### config.mk
export PLATFORM = asap7
export DESIGN_NAME = bytecode_fetch_flat
export DESIGN_NICKNAME = d
export VERILOG_FILES = /design/src/rtl/bali_pkg.sv /design/src/rtl/bytecode_fetch_if.sv /design/src/rtl/bytecode_fetch.sv /design/src/flat_wrapper.sv
export SDC_FILE = /design/constraint.sdc
export NUM_CORES = 1
export LEC_CHECK = 0
export ABC_AREA = 1
export BUFFER_PORTS_ARGS = -buffer_cell BUFx2_ASAP7_75t_R
export CAP_MARGIN = 20
export CORE_MARGIN = 1
export CORE_UTILIZATION = 53
export CORNER = TC
export CTS_BUF_LIST = BUFx8_ASAP7_75t_R
export DETAILED_ROUTE_END_ITERATION = 7
export PLACE_DENSITY = 0.8
export SYNTH_ARGS = -nofsm -noshare
export SYNTH_HDL_FRONTEND = slang
export SYNTH_SLANG_ARGS = --single-unit
### constraint.sdc
# times in ps, capacitances in fF
create_clock -name clk -period 330 [get_ports clk]
set_clock_uncertainty 10 [all_clocks]
set_input_delay 16.5 -clock clk [delete_from_list [all_inputs] [get_ports clk]]
set_output_delay 16.5 -clock clk [all_outputs]
set_load 5 [all_outputs]
### src/rtl/bali_pkg.sv
// Shared definitions for the bytecode core front end: fetch FSM states and
// the argument-count width reported by the decoder.
package bali_pkg;

  localparam int ARGC_W = 2;

  typedef enum logic [2:0] {
    S_FETCH = 3'd0,
    S_OP    = 3'd1,
    S_ARG1  = 3'd2,
    S_ARG2  = 3'd3,
    S_ISSUE = 3'd4
  } fetch_state_t;

  // The decoder reports 3 for unsupported opcodes; those are still consumed
  // as two-argument instructions so the PC stays aligned with the stream.
  function automatic logic [ARGC_W-1:0] eff_argc(input logic [ARGC_W-1:0] argc);
    return (argc == ARGC_W'(3)) ? ARGC_W'(2) : argc;
  endfunction

endpackage

### src/rtl/bytecode_fetch_if.sv
// Fetch-stage bus bundle: program memory port, decoder lookup, instruction
// hand-off to the executor, and the executor's redirect request.
interface bytecode_fetch_if #(
  parameter int ADDR_W = 16
);

  // program memory
  logic [ADDR_W-1:0]             mem_addr;
  logic [7:0]                    mem_rd_data;
  // decoder lookup
  logic [7:0]                    dec_opcode;
  logic [bali_pkg::ARGC_W-1:0]   dec_argc;
  // instruction hand-off
  logic                          instr_valid;
  logic                          instr_ready;
  logic [7:0]                    instr_opcode;
  logic [15:0]                   instr_arg;
  logic [ADDR_W-1:0]             instr_pc;
  logic                          instr_err;
  // redirect
  logic                          jump_en;
  logic [ADDR_W-1:0]             jump_target;

  // fetch stage side
  modport master (
    output mem_addr, dec_opcode,
    output instr_valid, instr_opcode, instr_arg, instr_pc, instr_err,
    input  mem_rd_data, dec_argc, instr_ready, jump_en, jump_target
  );

  // memory / decoder / executor side
  modport slave (
    input  mem_addr, dec_opcode,
    input  instr_valid, instr_opcode, instr_arg, instr_pc, instr_err,
    output mem_rd_data, dec_argc, instr_ready, jump_en, jump_target
  );

endinterface

### src/rtl/bytecode_fetch.sv
// Bytecode instruction fetch: reads the opcode byte, asks the decoder how many
// argument bytes follow, gathers them, and presents one assembled instruction
// to the executor. Owns the PC and honours executor redirects.
module bytecode_fetch
  import bali_pkg::*;
#(
  parameter int              ADDR_W   = 16,
  parameter logic [ADDR_W-1:0] RESET_PC = '0
) (
  input  logic             clk,
  input  logic             rst,
  bytecode_fetch_if.master bus
);

  fetch_state_t       state_reg, state_next;
  logic [ADDR_W-1:0]  pc_reg;
  logic [7:0]         opcode_reg;
  logic [7:0]         b1_reg;
  logic [ARGC_W-1:0]  argc_reg;
  logic               err_reg;

  logic [7:0]         instr_opcode_reg;
  logic [15:0]        instr_arg_reg;
  logic [ADDR_W-1:0]  instr_pc_reg;
  logic               instr_err_reg;

  logic [ARGC_W-1:0]  argc_eff;
  logic               handshake;
  logic               load_issue;
  logic [7:0]         issue_opcode;
  logic [15:0]        issue_arg;
  logic               issue_err;

  assign argc_eff  = eff_argc(bus.dec_argc);
  assign handshake = (state_reg == S_ISSUE) && bus.instr_ready;

  // The decoder sees the opcode straight from memory while it is being read,
  // and the latched copy for the rest of the instruction.
  assign bus.dec_opcode = (state_reg == S_OP) ? bus.mem_rd_data : opcode_reg;

  assign bus.instr_valid  = (state_reg == S_ISSUE);
  assign bus.instr_opcode = instr_opcode_reg;
  assign bus.instr_arg    = instr_arg_reg;
  assign bus.instr_pc     = instr_pc_reg;
  assign bus.instr_err    = instr_err_reg;

  // Next-state selection for the fetch sequence.
  always_comb begin
    state_next = state_reg;
    case (state_reg)
      S_FETCH: state_next = S_OP;
      S_OP:    state_next = (argc_eff == '0) ? S_ISSUE : S_ARG1;
      S_ARG1:  state_next = (argc_reg >= ARGC_W'(2)) ? S_ARG2 : S_ISSUE;
      S_ARG2:  state_next = S_ISSUE;
      S_ISSUE: state_next = bus.instr_ready ? S_FETCH : S_ISSUE;
      default: state_next = S_FETCH;
    endcase
  end

  // Memory address: opcode at pc, then arguments at pc+1 / pc+2 (wrapping).
  // Outside the read states the address parks on pc so nothing moves while
  // an instruction waits for the executor.
  always_comb begin
    bus.mem_addr = pc_reg;
    case (state_reg)
      S_OP:    bus.mem_addr = pc_reg + ADDR_W'(1);
      S_ARG1:  bus.mem_addr = pc_reg + ADDR_W'(2);
      default: bus.mem_addr = pc_reg;
    endcase
  end

  // Assemble the outgoing instruction on the cycle its last byte arrives.
  always_comb begin
    load_issue   = 1'b0;
    issue_opcode = opcode_reg;
    issue_arg    = 16'h0000;
    issue_err    = err_reg;
    case (state_reg)
      S_OP: begin
        if (argc_eff == '0) begin
          load_issue   = 1'b1;
          issue_opcode = bus.mem_rd_data;
          issue_err    = 1'b0;
        end
      end
      S_ARG1: begin
        if (argc_reg < ARGC_W'(2)) begin
          load_issue = 1'b1;
          issue_arg  = {8'h00, bus.mem_rd_data};
        end
      end
      S_ARG2: begin
        load_issue = 1'b1;
        issue_arg  = {b1_reg, bus.mem_rd_data};
      end
      default: load_issue = 1'b0;
    endcase
  end

  // State, PC and instruction registers; reset beats redirect beats handshake.
  always_ff @(posedge clk) begin
    if (rst) begin
      state_reg        <= S_FETCH;
      pc_reg           <= RESET_PC;
      opcode_reg       <= 8'h00;
      b1_reg           <= 8'h00;
      argc_reg         <= '0;
      err_reg          <= 1'b0;
      instr_opcode_reg <= 8'h00;
      instr_arg_reg    <= 16'h0000;
      instr_pc_reg     <= RESET_PC;
      instr_err_reg    <= 1'b0;
    end else if (bus.jump_en) begin
      // Whatever was in flight is dropped, including a pending hand-off.
      state_reg     <= S_FETCH;
      pc_reg        <= bus.jump_target;
      err_reg       <= 1'b0;
      instr_err_reg <= 1'b0;
    end else begin
      state_reg <= state_next;
      if (state_reg == S_OP) begin
        opcode_reg <= bus.mem_rd_data;
        argc_reg   <= argc_eff;
        err_reg    <= (bus.dec_argc == ARGC_W'(3));
      end
      if (state_reg == S_ARG1) begin
        b1_reg <= bus.mem_rd_data;
      end
      if (load_issue) begin
        instr_opcode_reg <= issue_opcode;
        instr_arg_reg    <= issue_arg;
        instr_pc_reg     <= pc_reg;
        instr_err_reg    <= issue_err;
      end
      if (handshake) begin
        pc_reg        <= pc_reg + ADDR_W'(1) + ADDR_W'(argc_reg);
        instr_err_reg <= 1'b0;
      end
    end
  end

endmodule

### src/flat_wrapper.sv
// flat-port wrapper written by rule: the top's interface ports become plain ports
module bytecode_fetch_flat import bali_pkg::*;
#(
  parameter int              ADDR_W   = 16,
  parameter logic [ADDR_W-1:0] RESET_PC = '0
)
  (clk, rst, bus_mem_addr, bus_dec_opcode, bus_instr_valid, bus_instr_opcode, bus_instr_arg, bus_instr_pc, bus_instr_err, bus_mem_rd_data, bus_dec_argc, bus_instr_ready, bus_jump_en, bus_jump_target);
  bytecode_fetch_if #(.ADDR_W(ADDR_W)) bus_i ();
  input  logic clk;
  input  logic rst;
  output wire logic [$bits(bus_i.mem_addr)-1:0] bus_mem_addr;
  output wire logic [$bits(bus_i.dec_opcode)-1:0] bus_dec_opcode;
  output wire logic [$bits(bus_i.instr_valid)-1:0] bus_instr_valid;
  output wire logic [$bits(bus_i.instr_opcode)-1:0] bus_instr_opcode;
  output wire logic [$bits(bus_i.instr_arg)-1:0] bus_instr_arg;
  output wire logic [$bits(bus_i.instr_pc)-1:0] bus_instr_pc;
  output wire logic [$bits(bus_i.instr_err)-1:0] bus_instr_err;
  input wire logic [$bits(bus_i.mem_rd_data)-1:0] bus_mem_rd_data;
  input wire logic [$bits(bus_i.dec_argc)-1:0] bus_dec_argc;
  input wire logic [$bits(bus_i.instr_ready)-1:0] bus_instr_ready;
  input wire logic [$bits(bus_i.jump_en)-1:0] bus_jump_en;
  input wire logic [$bits(bus_i.jump_target)-1:0] bus_jump_target;
  assign bus_mem_addr = bus_i.mem_addr;
  assign bus_dec_opcode = bus_i.dec_opcode;
  assign bus_instr_valid = bus_i.instr_valid;
  assign bus_instr_opcode = bus_i.instr_opcode;
  assign bus_instr_arg = bus_i.instr_arg;
  assign bus_instr_pc = bus_i.instr_pc;
  assign bus_instr_err = bus_i.instr_err;
  assign bus_i.mem_rd_data = bus_mem_rd_data;
  assign bus_i.dec_argc = bus_dec_argc;
  assign bus_i.instr_ready = bus_instr_ready;
  assign bus_i.jump_en = bus_jump_en;
  assign bus_i.jump_target = bus_jump_target;
  bytecode_fetch #(.ADDR_W(ADDR_W), .RESET_PC(RESET_PC)) u_core (.clk(clk), .rst(rst), .bus(bus_i));
endmodule
==> impl_metrics.py, run 1 <==
metrics = {
    "sta": {
        "setup_viol": 24,
        "worst_slew_pin_slew_ps": 138,
        "finalHoldViolations": 0,
        "whs_ps": 0.752,
        "period_share": 1.16,
        "max-slew-margin-rel": 0.570,
        "rsz0062_at_grt": "yes",
        "finalCriticalPeriod_ps": 383,
        "finalSetupTns_ps": -695,
        "clock.fmax_mhz": 2610,
        "worst_slack_ps": -53.0,
        "drv_slew": 0,
    },
    "worst_setup_path": {
        "slowest_stage": "DFFHQNx1",
        "worstPathCellList": "INVx1 > NAND2x1 > NOR2x1 > AND3x4 > NAND2x2 > NOR2x1 > AND2x4 > NAND2x2 > NOR2x2 > OR3x1 > NAND2x2 > BUFx6f",
        "crit_family": "simple AND/OR/NAND/NOR gates",
        "critPathArrivalTime_ps": 356,
        "cp_num_buf_inv": 2,
        "r2r_cells": 11,
        "cp.required_ps": 304,
        "crit-reg2reg-capture": "u_core.pc_reg[15]",
        "cp-start-kind": "register",
        "cp-endpoint": "bus_mem_addr[13]",
        "end_kind": "output port",
        "rr_startpoint": "u_core.pc_reg[0]",
        "startpoint": "u_core.state_reg[1]",
        "worst-path-stages": 12,
        "crit_top_cell": "NAND2x2",
        "cpPeakStageDelay_ps": 55,
        "crit_fanout": 3,
        "regToRegSetupSlack_ps": -30,
        "path_class": "reg -> out",
    },
    "run_status": {
        "violations": "negative setup slack",
        "run_status": "complete, but fails checks",
    },
    "placed_design": {
        "port_buffers": 95,
        "dp_worst_setup_slack_ps": -6.62,
        "finalWeightedCongestion": 0.629,
        "dp_hpwl_um": 1330,
    },
    "die": {
        "core_area_sq_um": 137,
        "start_util": 0.543,
        "rows": 43,
        "die_w_um": 13.8,
        "die_h_um": 13.8,
        "die_area_sq_um": 191,
        "pin_count": 96,
    },
    "logic_synthesis": {
        "async_reset_ff_frac": 0,
        "synth_area_per_cell_sq_um": 0.119,
        "ys_seq_area_frac": 0.310,
        "synth_nets": 656,
        "syn-instance-count": 625,
        "synth_cell_types": 36,
        "synth-seq-cells": 79,
        "synthFlopType": "DFFHQNx1",
        "mappedNetlistArea_sq_um": 74.2,
        "yosys_warnings": 1,
    },
    "grt": {
        "globalRoute.totalOverflow": 0,
        "grt_pass1_vias": 6135,
        "grt_max_degree": 53,
        "grt_pass1_wl_um": 3050,
        "track_usage": 0.123,
    },
    "drt": {
        "drt_iter0_drc": 124,
        "drt_wl_total_um": 1990,
        "routed-via-count": 6653,
        "routedWlPerCell_um": 2.16,
        "wl_m2_um": 657,
        "dr.pass1.iters": 4,
        "m3_length_um": 970,
        "drc": 0,
        "route.m4.wl_um": 259,
        "vias_per_cell": 7.22,
        "ant_nets": 0,
    },
    "final_layout": {
        "antenna_cells": 0,
        "synthToLayoutAreaGrowth_pct": 31.0,
        "fill_cells": 586,
        "drive_gt1_frac": 0.480,
        "postLayoutCoreUtil": 0.711,
        "multi_input_area_sq_um": 45.1,
        "seqCellArea_sq_um": 23.0,
        "fin_nets": 863,
    },
    "clocking": {
        "clkSinkCount": 79,
        "cts_root_buf": "BUFx8",
        "cts_max_level": 3,
        "cts_tree": "done",
        "cts_buffers": 9,
        "clkTransAtPathRegs_ps": 17,
        "clk_latency_ps": 55,
        "cts_max_path_buffers": 2,
    },
    "pwr": {
        "p_comb_frac": 0.254,
        "seqPwrFrac": 0.436,
        "p_leak_uw": 0.100,
        "power.share.clock": 0.310,
        "p_per_area_nw_per_um2": 7220,
        "p_int_uw": 488,
        "power.total_uw": 702,
        "p_sw_uw": 214,
        "peakVddDrop_uv": 3550,
        "swShare": 0.305,
    },
    "job": {
        "max_cap_violations": 0,
    },
    "worst_hold_path": {
        "hold_path.class": "in -> reg",
    },
}
## logic make-up after synthesis
group,count (synthesis),share of synthesized area
xor gates and xnor gates,13,0.0281
adders and majority gates,1,0.00275
and+or+nand+nor,197,0.268
DFF,79,0.310
AOI/OAI and AO/OA,198,0.290
buffers and inverters,137,0.101
## Yosys cell counts (6+ instances only)
| cell | instances | share of area |
|---|---|---|
| DFFHQNx1 | 79 | 0.31 |
| AO22x1 | 12 | 0.021 |
| NAND3x1 | 12 | 0.026 |
| XOR2x2 | 11 | 0.024 |
| INVx1 | 96 | 0.057 |
| OAI21x1 | 14 | 0.022 |
| OR3x1 | 16 | 0.019 |
| AO21x1 | 51 | 0.060 |
| AND2x2 | 23 | 0.027 |
| AOI21x1 | 27 | 0.042 |
| OA21x2 | 45 | 0.062 |
| BUFx2 | 28 | 0.028 |
| OA211x2 | 28 | 0.044 |
| NAND2x1 | 59 | 0.070 |
| NOR2x1 | 55 | 0.065 |
| AOI22x1 | 6 | 0.012 |
| AO32x1 | 11 | 0.017 |
| NOR3x1 | 9 | 0.019 |
## timing repair
action | in CTS | in global routing
setup buffers | 37 | 13
gates resized for setup | 40 | 18
pin swaps | 36 | 29
hold buffers | 33 | 0
hold endpoints to repair | 46 | 0
endpoints found under the setup margin | 17 | 30
cloned | 0 | 0
## cell usage in the layout, fill, tap and decap left out, types with 14 or more instances in the layout
| master | instances |
|---|---|
| BUFx2 | 113 |
| BUFx3 | 100 |
| INVx1 | 85 |
| DFFHQNx1 | 79 |
| NAND2x1 | 53 |
| NOR2x1 | 51 |
| AO21x1 | 51 |
| OA21x2 | 45 |
| OA211x2 | 28 |
| AOI21x1 | 27 |
| AND2x2 | 19 |
| BUFx6f | 19 |
| INVx2 | 16 |
| OR3x1 | 16 |
| OAI21x1 | 14 |
## final cells by class
type / count / area share
Multi-Input combinational cell: 409 / 0.463
Sequential cell: 79 / 0.237
Timing Repair Buffer: 232 / 0.203
Inverter: 101 / 0.0483
Tap cell: 86 / 0.0258
Clock buffer: 10 / 0.0180
Clock inverter: 5 / 0.00420
## worst register-to-register path, delay by kind of cell, from the launching register on
kind | cells | stage delay, ps
compound gates | 1 | 15
xor+xnor | 1 | 39
fa+ha+maj | 1 | 31
buf+inv | 2 | 44
flops | 1 | 57
simple gates | 6 | 150
## metrics by stage
step / instances / cell area, sq um
CTS: 913 / 95.8
global placement: 829 / 86.4
global route: 922 / 97.2
floorplan: 625 / 74.3
detailed placement: 829 / 86.4
finish: 922 / 97.2
## worst min-delay path by stage
stage | slack (ps) | to | depth (start not counted) | start
after floorplan | 15 | u_core.pc_reg[3] | 2 | bus_jump_target[3]
after global placement | 33 | u_core.pc_reg[6] | 3 | bus_jump_target[6]
after detailed placement | 34 | u_core.pc_reg[6] | 3 | bus_jump_target[6]
after CTS | 0.09 | u_core.bus.instr_err | 4 | bus_instr_ready
after global routing | 0.4 | u_core.bus.instr_err | 4 | bus_instr_ready
final | 0.8 | u_core.bus.instr_err | 4 | bus_instr_ready
## metal layers
layer,share of wire,global-route usage
M7,0,0
M2,0.33,0.272
M4,0.13,0.0313
M3,0.49,0.251
M6,0.00050,0
M5,0.051,0.0456
## power by group through the flow
stage	Combinational, uW	Sequential, uW	Clock [uW]
after CTS	171	306	218
final	178	306	218
after global placement	150	316	0
after global routing	184	306	228
after floorplan	112	315	0
after detailed placement	152	317	0
Power figures use the tool's default switching activity.
==> run 2: changes to the inputs <==
CTS_BUF_LIST = BUFx2_ASAP7_75t_R BUFx4_ASAP7_75t_R BUFx8_ASAP7_75t_R   (was BUFx8_ASAP7_75t_R)
PLACE_DENSITY = 0.81   (was 0.8)
==> run 2 against run 1 <==
The run still ends with negative setup slack unresolved; cell count up 4.2%; die area unchanged; worst hold slack better by 2.6 ps; via count grew 4.2%; non-clock buffer count increased by 38; register-to-register slack hardly changed; first-iteration DRC count down 19%; clock-buffer cell count unchanged; critical path depth is the same; largest power group unchanged; highest routed layer is now M5.
==> impl_metrics.py, run 2 (synthesized netlist as in run 1, its figures left out) <==
metrics = {
    "worst_setup_path": {
        "cp-endpoint": "bus_mem_addr[13]",
        "crit_fanout": 3,
        "end_kind": "output port",
        "r2r_cells": 11,
        "startpoint": "u_core.state_reg[1]",
        "path_class": "reg -> out",
        "regToRegSetupSlack_ps": -29,
        "cp.required_ps": 304,
        "cp-start-kind": "register",
        "crit-reg2reg-capture": "u_core.pc_reg[12]",
        "rr_startpoint": "u_core.pc_reg[0]",
        "critPathArrivalTime_ps": 364,
    },
    "final_layout": {
        "final_common_cell": "BUFx2",
        "fill_cells": 569,
        "antenna_cells": 0,
        "drive_gt1_frac": 0.506,
        "fin_cells": 961,
        "synthToLayoutAreaGrowth_pct": 35.0,
        "seqCellArea_sq_um": 23.1,
        "postLayoutCoreUtil": 0.733,
        "fin_nets": 901,
        "multi_input_area_sq_um": 45.4,
        "layout_common_cells": "149 x BUFx2, 105 x BUFx3, 87 x INVx1",
    },
    "worst_hold_path": {
        "hold_path.class": "in -> reg",
        "min-delay-start": "bus_instr_ready",
    },
    "clocking": {
        "cts_tree": "done",
        "clkTransAtPathRegs_ps": 28,
        "cts_max_level": 3,
        "clkSinkCount": 79,
        "cts_max_path_buffers": 2,
        "cts_root_buf": "BUFx4",
        "cts_buffers": 9,
        "clk_latency_ps": 66,
    },
    "die": {
        "pin_count": 96,
        "die_h_um": 13.8,
        "core_area_sq_um": 137,
        "rows": 43,
        "die_area_sq_um": 191,
        "start_util": 0.543,
        "die_w_um": 13.8,
    },
    "grt": {
        "grt_pass1_wl_um": 3160,
        "grt_max_degree": 53,
        "globalRoute.totalOverflow": 0,
        "grt_pass1_vias": 6317,
        "track_usage": 0.127,
    },
    "pwr": {
        "p_leak_uw": 0.102,
        "p_per_area_nw_per_um2": 6780,
        "peakVddDrop_uv": 3420,
    },
    "placed_design": {
        "port_buffers": 95,
        "dp_worst_setup_slack_ps": -6.69,
        "place_inst": 836,
        "dp_hpwl_um": 1320,
        "finalWeightedCongestion": 0.621,
    },
    "drt": {
        "drt_iter0_drc": 100,
        "routed-via-count": 6932,
        "drc": 0,
        "vias_per_cell": 7.21,
        "routedWlPerCell_um": 2.14,
        "drt_wl_total_um": 2060,
        "dr.pass1.iters": 4,
        "ant_nets": 0,
    },
    "sta": {
        "finalHoldViolations": 0,
        "whs_ps": 3.37,
        "setup_viol": 27,
        "max-slew-margin-rel": 0.573,
        "rsz0062_at_grt": "yes",
        "worst_slew_pin_slew_ps": 137,
        "finalSetupTns_ps": -884,
        "drv_slew": 0,
        "worst_slack_ps": -60.3,
        "period_share": 1.18,
        "clock.fmax_mhz": 2560,
        "finalCriticalPeriod_ps": 390,
    },
    "job": {
        "max_cap_violations": 0,
    },
    "run_status": {
        "violations": "negative setup slack",
        "run_status": "complete, but fails checks",
    },
}
[run 2: cell types whose count changed in the layout (fill, tap and decap cells not counted), moves of 2 or more]
cell	change
BUFx4	+9
INVx2	-3
NOR2x2	+4
BUFx2	+36
BUFx6f	-5
BUFx3	+5
NOR2x1	-4
BUFx8	-9
INVx1	+2
[run 2: how the worst min path moves through the flow]
stage | end | slack, ps | cells after the start
2_1_floorplan | u_core.pc_reg[3] | 15 | 2
3_3_place_gp | u_core.pc_reg[6] | 34 | 3
3_5_place_dp | u_core.pc_reg[6] | 34 | 3
4_1_cts | u_core.bus.instr_err | 0.9 | 5
5_1_grt | u_core.bus.instr_err | 0.4 | 5
6_report | u_core.bus.instr_err | 3 | 5
[run 2: cell type report]
class | count | share of cell area
well taps | 86 | 0.0250
inverters | 101 | 0.0463
clock inverters | 6 | 0.0105
multi-input cells | 409 | 0.453
repair buffers | 270 | 0.224
clock buffers | 10 | 0.0109
flip-flops and latches | 79 | 0.230
[run 2: critical path, stage by stage (launching register included)]
cell and delay, ps:
DFFHQNx1 59, INVx1 16, NAND2x1 22, NOR2x2 18, AND3x4 29, NAND2x2 12
NOR2x1 15, AND2x4 23, NAND2x2 14, NOR2x2 15, OR3x1 37, NAND2x2 14
BUFx6f 21
[run 2: timing repair]
action                     4_1_cts  5_1_grt
hold buffers                    69        0
setup buffers                   25       17
hold endpoints to repair        54        0
setup endpoints to repair       17       31
pin swaps                       27       22
gates resized for setup         39       25
[run 2: report_power, final]
group          leakage, uW  switching (uW)  internal (uW)
Clock              0.00209             118           71.3
Combinational       0.0828             101           85.5
Sequential          0.0175            8.20            296
Total                0.102             227            453
[run 2: metal layers]
layer / global-route usage / vias to the layer above / wire length (um)
M7: 0 / - / 0
M3: 0.258 / 605 / 1040
M6: 0 / 0 / 0
M2: 0.275 / 3680 / 668
M4: 0.0315 / 98 / 250
M5: 0.0561 / 0 / 95
M1: - / 2549 / -
[run 2: per-stage QoR]
| step | power [uW] | area, sq um |
|---|---|---|
| 6_report | 680 | 100 |
| 3_5_place_dp | 469 | 86.8 |
| 3_3_place_gp | 467 | 86.8 |
| 2_1_floorplan | 427 | 74.3 |
| 5_1_grt | 695 | 100 |
| 4_1_cts | 669 | 98.0 |
==> run 3: changes to the inputs <==
ABC_AREA = not set   (was 1)
CORE_UTILIZATION = 52   (was 53)
PLACE_DENSITY = 0.8   (was 0.81)
==> run 3 against run 2 <==
Highest routed layer unchanged; synthesized area is 12% lower; largest power group unchanged; maximum frequency is 1.2% lower; final area is 17% lower; the run still ends with negative setup slack unresolved.
==> impl_metrics.py, run 3 <==
metrics = {
    "run_status": {
        "run_status": "complete, but fails checks",
        "violations": "negative setup slack",
    },
    "logic_synthesis": {
        "yosys_warnings": 1,
        "syn-instance-count": 524,
        "yosys-top-cells-area": "DFFHQNx1 35%, OA211x2 9.8%, NAND2x1 7.3%, XNOR2x2 4.9%, NOR2x1 4.8%",
        "synth_top_cell_by_area": "DFFHQNx1",
        "synth_area_per_cell_sq_um": 0.125,
        "synth-seq-cells": 79,
        "synth_common_cells": "79 x DFFHQNx1, 64 x INVx1, 55 x NAND2x1, 55 x OA211x2, 36 x NOR2x1",
        "synth_cell_types": 34,
        "async_reset_ff_frac": 0,
        "synthFlopType": "DFFHQNx1",
        "synth_top_area_frac": 0.351,
        "ys_seq_area_frac": 0.351,
        "mappedNetlistArea_sq_um": 65.6,
        "synth_nets": 555,
        "synth.most_common_cell": "DFFHQNx1",
    },
    "grt": {
        "track_usage": 0.105,
        "grt_max_degree": 42,
        "grt_pass1_wl_um": 2410,
        "grt_pass1_vias": 5077,
        "globalRoute.totalOverflow": 0,
    },
    "sta": {
        "max-slew-margin-rel": 0.676,
        "clock.fmax_mhz": 2530,
        "setup_viol": 28,
        "worst_slew_pin_slew_ps": 104,
        "whs_ps": 1.71,
        "finalCriticalPeriod_ps": 395,
        "worst_slack_ps": -65.1,
        "drv_slew": 0,
        "rsz0062_at_grt": "yes",
        "finalHoldViolations": 0,
        "period_share": 1.20,
    },
    "final_layout": {
        "drive_gt1_frac": 0.513,
        "antenna_cells": 0,
        "layout_common_cells": "133 x BUFx2, 79 x DFFHQNx1, 63 x INVx1",
        "synthToLayoutAreaGrowth_pct": 27.3,
        "final_common_cell": "BUFx2",
        "fin_nets": 733,
        "finalInstanceArea_sq_um": 83.6,
    },
    "worst_setup_path": {
        "cp-endpoint": "bus_mem_addr[15]",
        "r2r_cells": 9,
        "crit_fanout": 10,
        "cp-start-kind": "register",
        "crit-reg2reg-capture": "u_core.pc_reg[15]",
        "critPathArrivalTime_ps": 369,
        "rr_startpoint": "u_core.pc_reg[0]",
        "regToRegSetupSlack_ps": -44,
        "end_kind": "output port",
        "path_class": "reg -> out",
        "startpoint": "u_core.pc_reg[0]",
        "cp.required_ps": 304,
    },
    "die": {
        "die_h_um": 13.2,
        "rows": 41,
        "core_area_sq_um": 124,
        "start_util": 0.530,
        "pin_count": 96,
        "die_w_um": 13.2,
        "die_area_sq_um": 175,
    },
    "drt": {
        "dr.pass1.iters": 5,
        "drc": 0,
        "drt_wl_total_um": 1520,
        "ant_nets": 0,
        "drt_iter0_drc": 174,
        "routedWlPerCell_um": 1.93,
        "vias_per_cell": 7.00,
        "routed-via-count": 5518,
    },
    "pwr": {
        "p_leak_uw": 0.0845,
        "seqPwrFrac": 0.482,
        "p_sw_uw": 187,
        "p_comb_frac": 0.233,
        "swShare": 0.299,
        "p_int_uw": 440,
        "peakVddDrop_uv": 4870,
        "p_per_area_nw_per_um2": 7510,
        "power.share.clock": 0.285,
    },
    "clocking": {
        "clk_latency_ps": 64,
        "cts_buffers": 9,
        "clkSinkCount": 79,
        "cts_root_buf": "BUFx4",
        "clkTransAtPathRegs_ps": 26,
        "cts_max_level": 3,
        "cts_tree": "done",
        "cts_max_path_buffers": 2,
    },
    "worst_hold_path": {
        "hold_path.class": "in -> reg",
    },
    "placed_design": {
        "dp_hpwl_um": 1090,
        "finalWeightedCongestion": 0.595,
        "place_area_sq_um": 76.1,
        "port_buffers": 95,
        "dp_worst_setup_slack_ps": -30.5,
    },
    "job": {
        "max_cap_violations": 0,
    },
}
-- run 3: power by group through the flow --
stage / clock network (uW) / logic, uW / registers [uW]
floorplan: 0 / 95.8 / 313
global placement: 0 / 125 / 314
detailed placement: 0 / 126 / 314
CTS: 180 / 143 / 302
global route: 189 / 152 / 303
finish: 179 / 146 / 303
-- run 3: cells by family after synthesis --
logic type               synth area share
XOR/XNOR                           0.0640
flip-flops                          0.351
adder cells (fa/ha/maj)           0.00311
AO/OA/AOI/OAI                       0.243
AND/OR/NAND/NOR                     0.239
buffers and inverters               0.100
-- run 3: final cells by class --
type,count,area (sq um)
timing repair buffer,210,17.4
clock inverter,4,0.365
inverter,64,2.81
sequential,79,23.0
clock buffer,11,1.27
multi-input combinational,338,36.3
tap,82,2.39
fill,646,40.2
-- run 3: how the worst min path moves through the flow --
stage	startpoint	end	slack, ps	cells past startpoint
2_1_floorplan	bus_jump_target[2]	u_core.pc_reg[2]	26	1
3_3_place_gp	bus_jump_target[5]	u_core.pc_reg[5]	42	2
6_report	bus_dec_argc[1]	u_core.err_reg	2	4
4_1_cts	bus_dec_argc[1]	u_core.err_reg	0.4	4
5_1_grt	bus_mem_rd_data[7]	u_core.bus.instr_arg[7]	0.03	4
3_5_place_dp	bus_jump_target[2]	u_core.pc_reg[2]	42	2
-- run 3: what timing repair did --
item / CTS / global route
pin swaps: 19 / 13
hold buffers: 50 / 0
resized for setup: 25 / 14
setup buffers: 9 / 4
endpoints found under the hold margin: 51 / 0
setup endpoints to repair: 29 / 36
-- run 3: layer usage --
layer,wire (um),GRT usage,up-vias
M3,716,0.201,450
M6,0,0,0
M7,0,0,-
M5,84,0.0462,0
M4,188,0.0225,97
M1,-,-,2134
M2,532,0.244,2837
-- run 3: metrics by stage --
stage | util | std cells | power, uW | TNS (ps)
global placement | 0.615 | 711 | 439 | -94.2
floorplan | - | 524 | 409 | -189
CTS | 0.670 | 785 | 625 | -916
global route | 0.675 | 788 | 644 | -1217
detailed placement | 0.615 | 711 | 441 | -173
finish | 0.675 | 788 | 628 | -974
-- run 3: worst max-delay path: stages, from the launching register on --
cell and delay [ps]:
DFFHQNx1 61, BUFx6f 28, OR3x1 33, OR2x4 35, OR2x4 32, OA22x2 32, OR3x1 30, XNOR2x2 31
BUFx6f 19
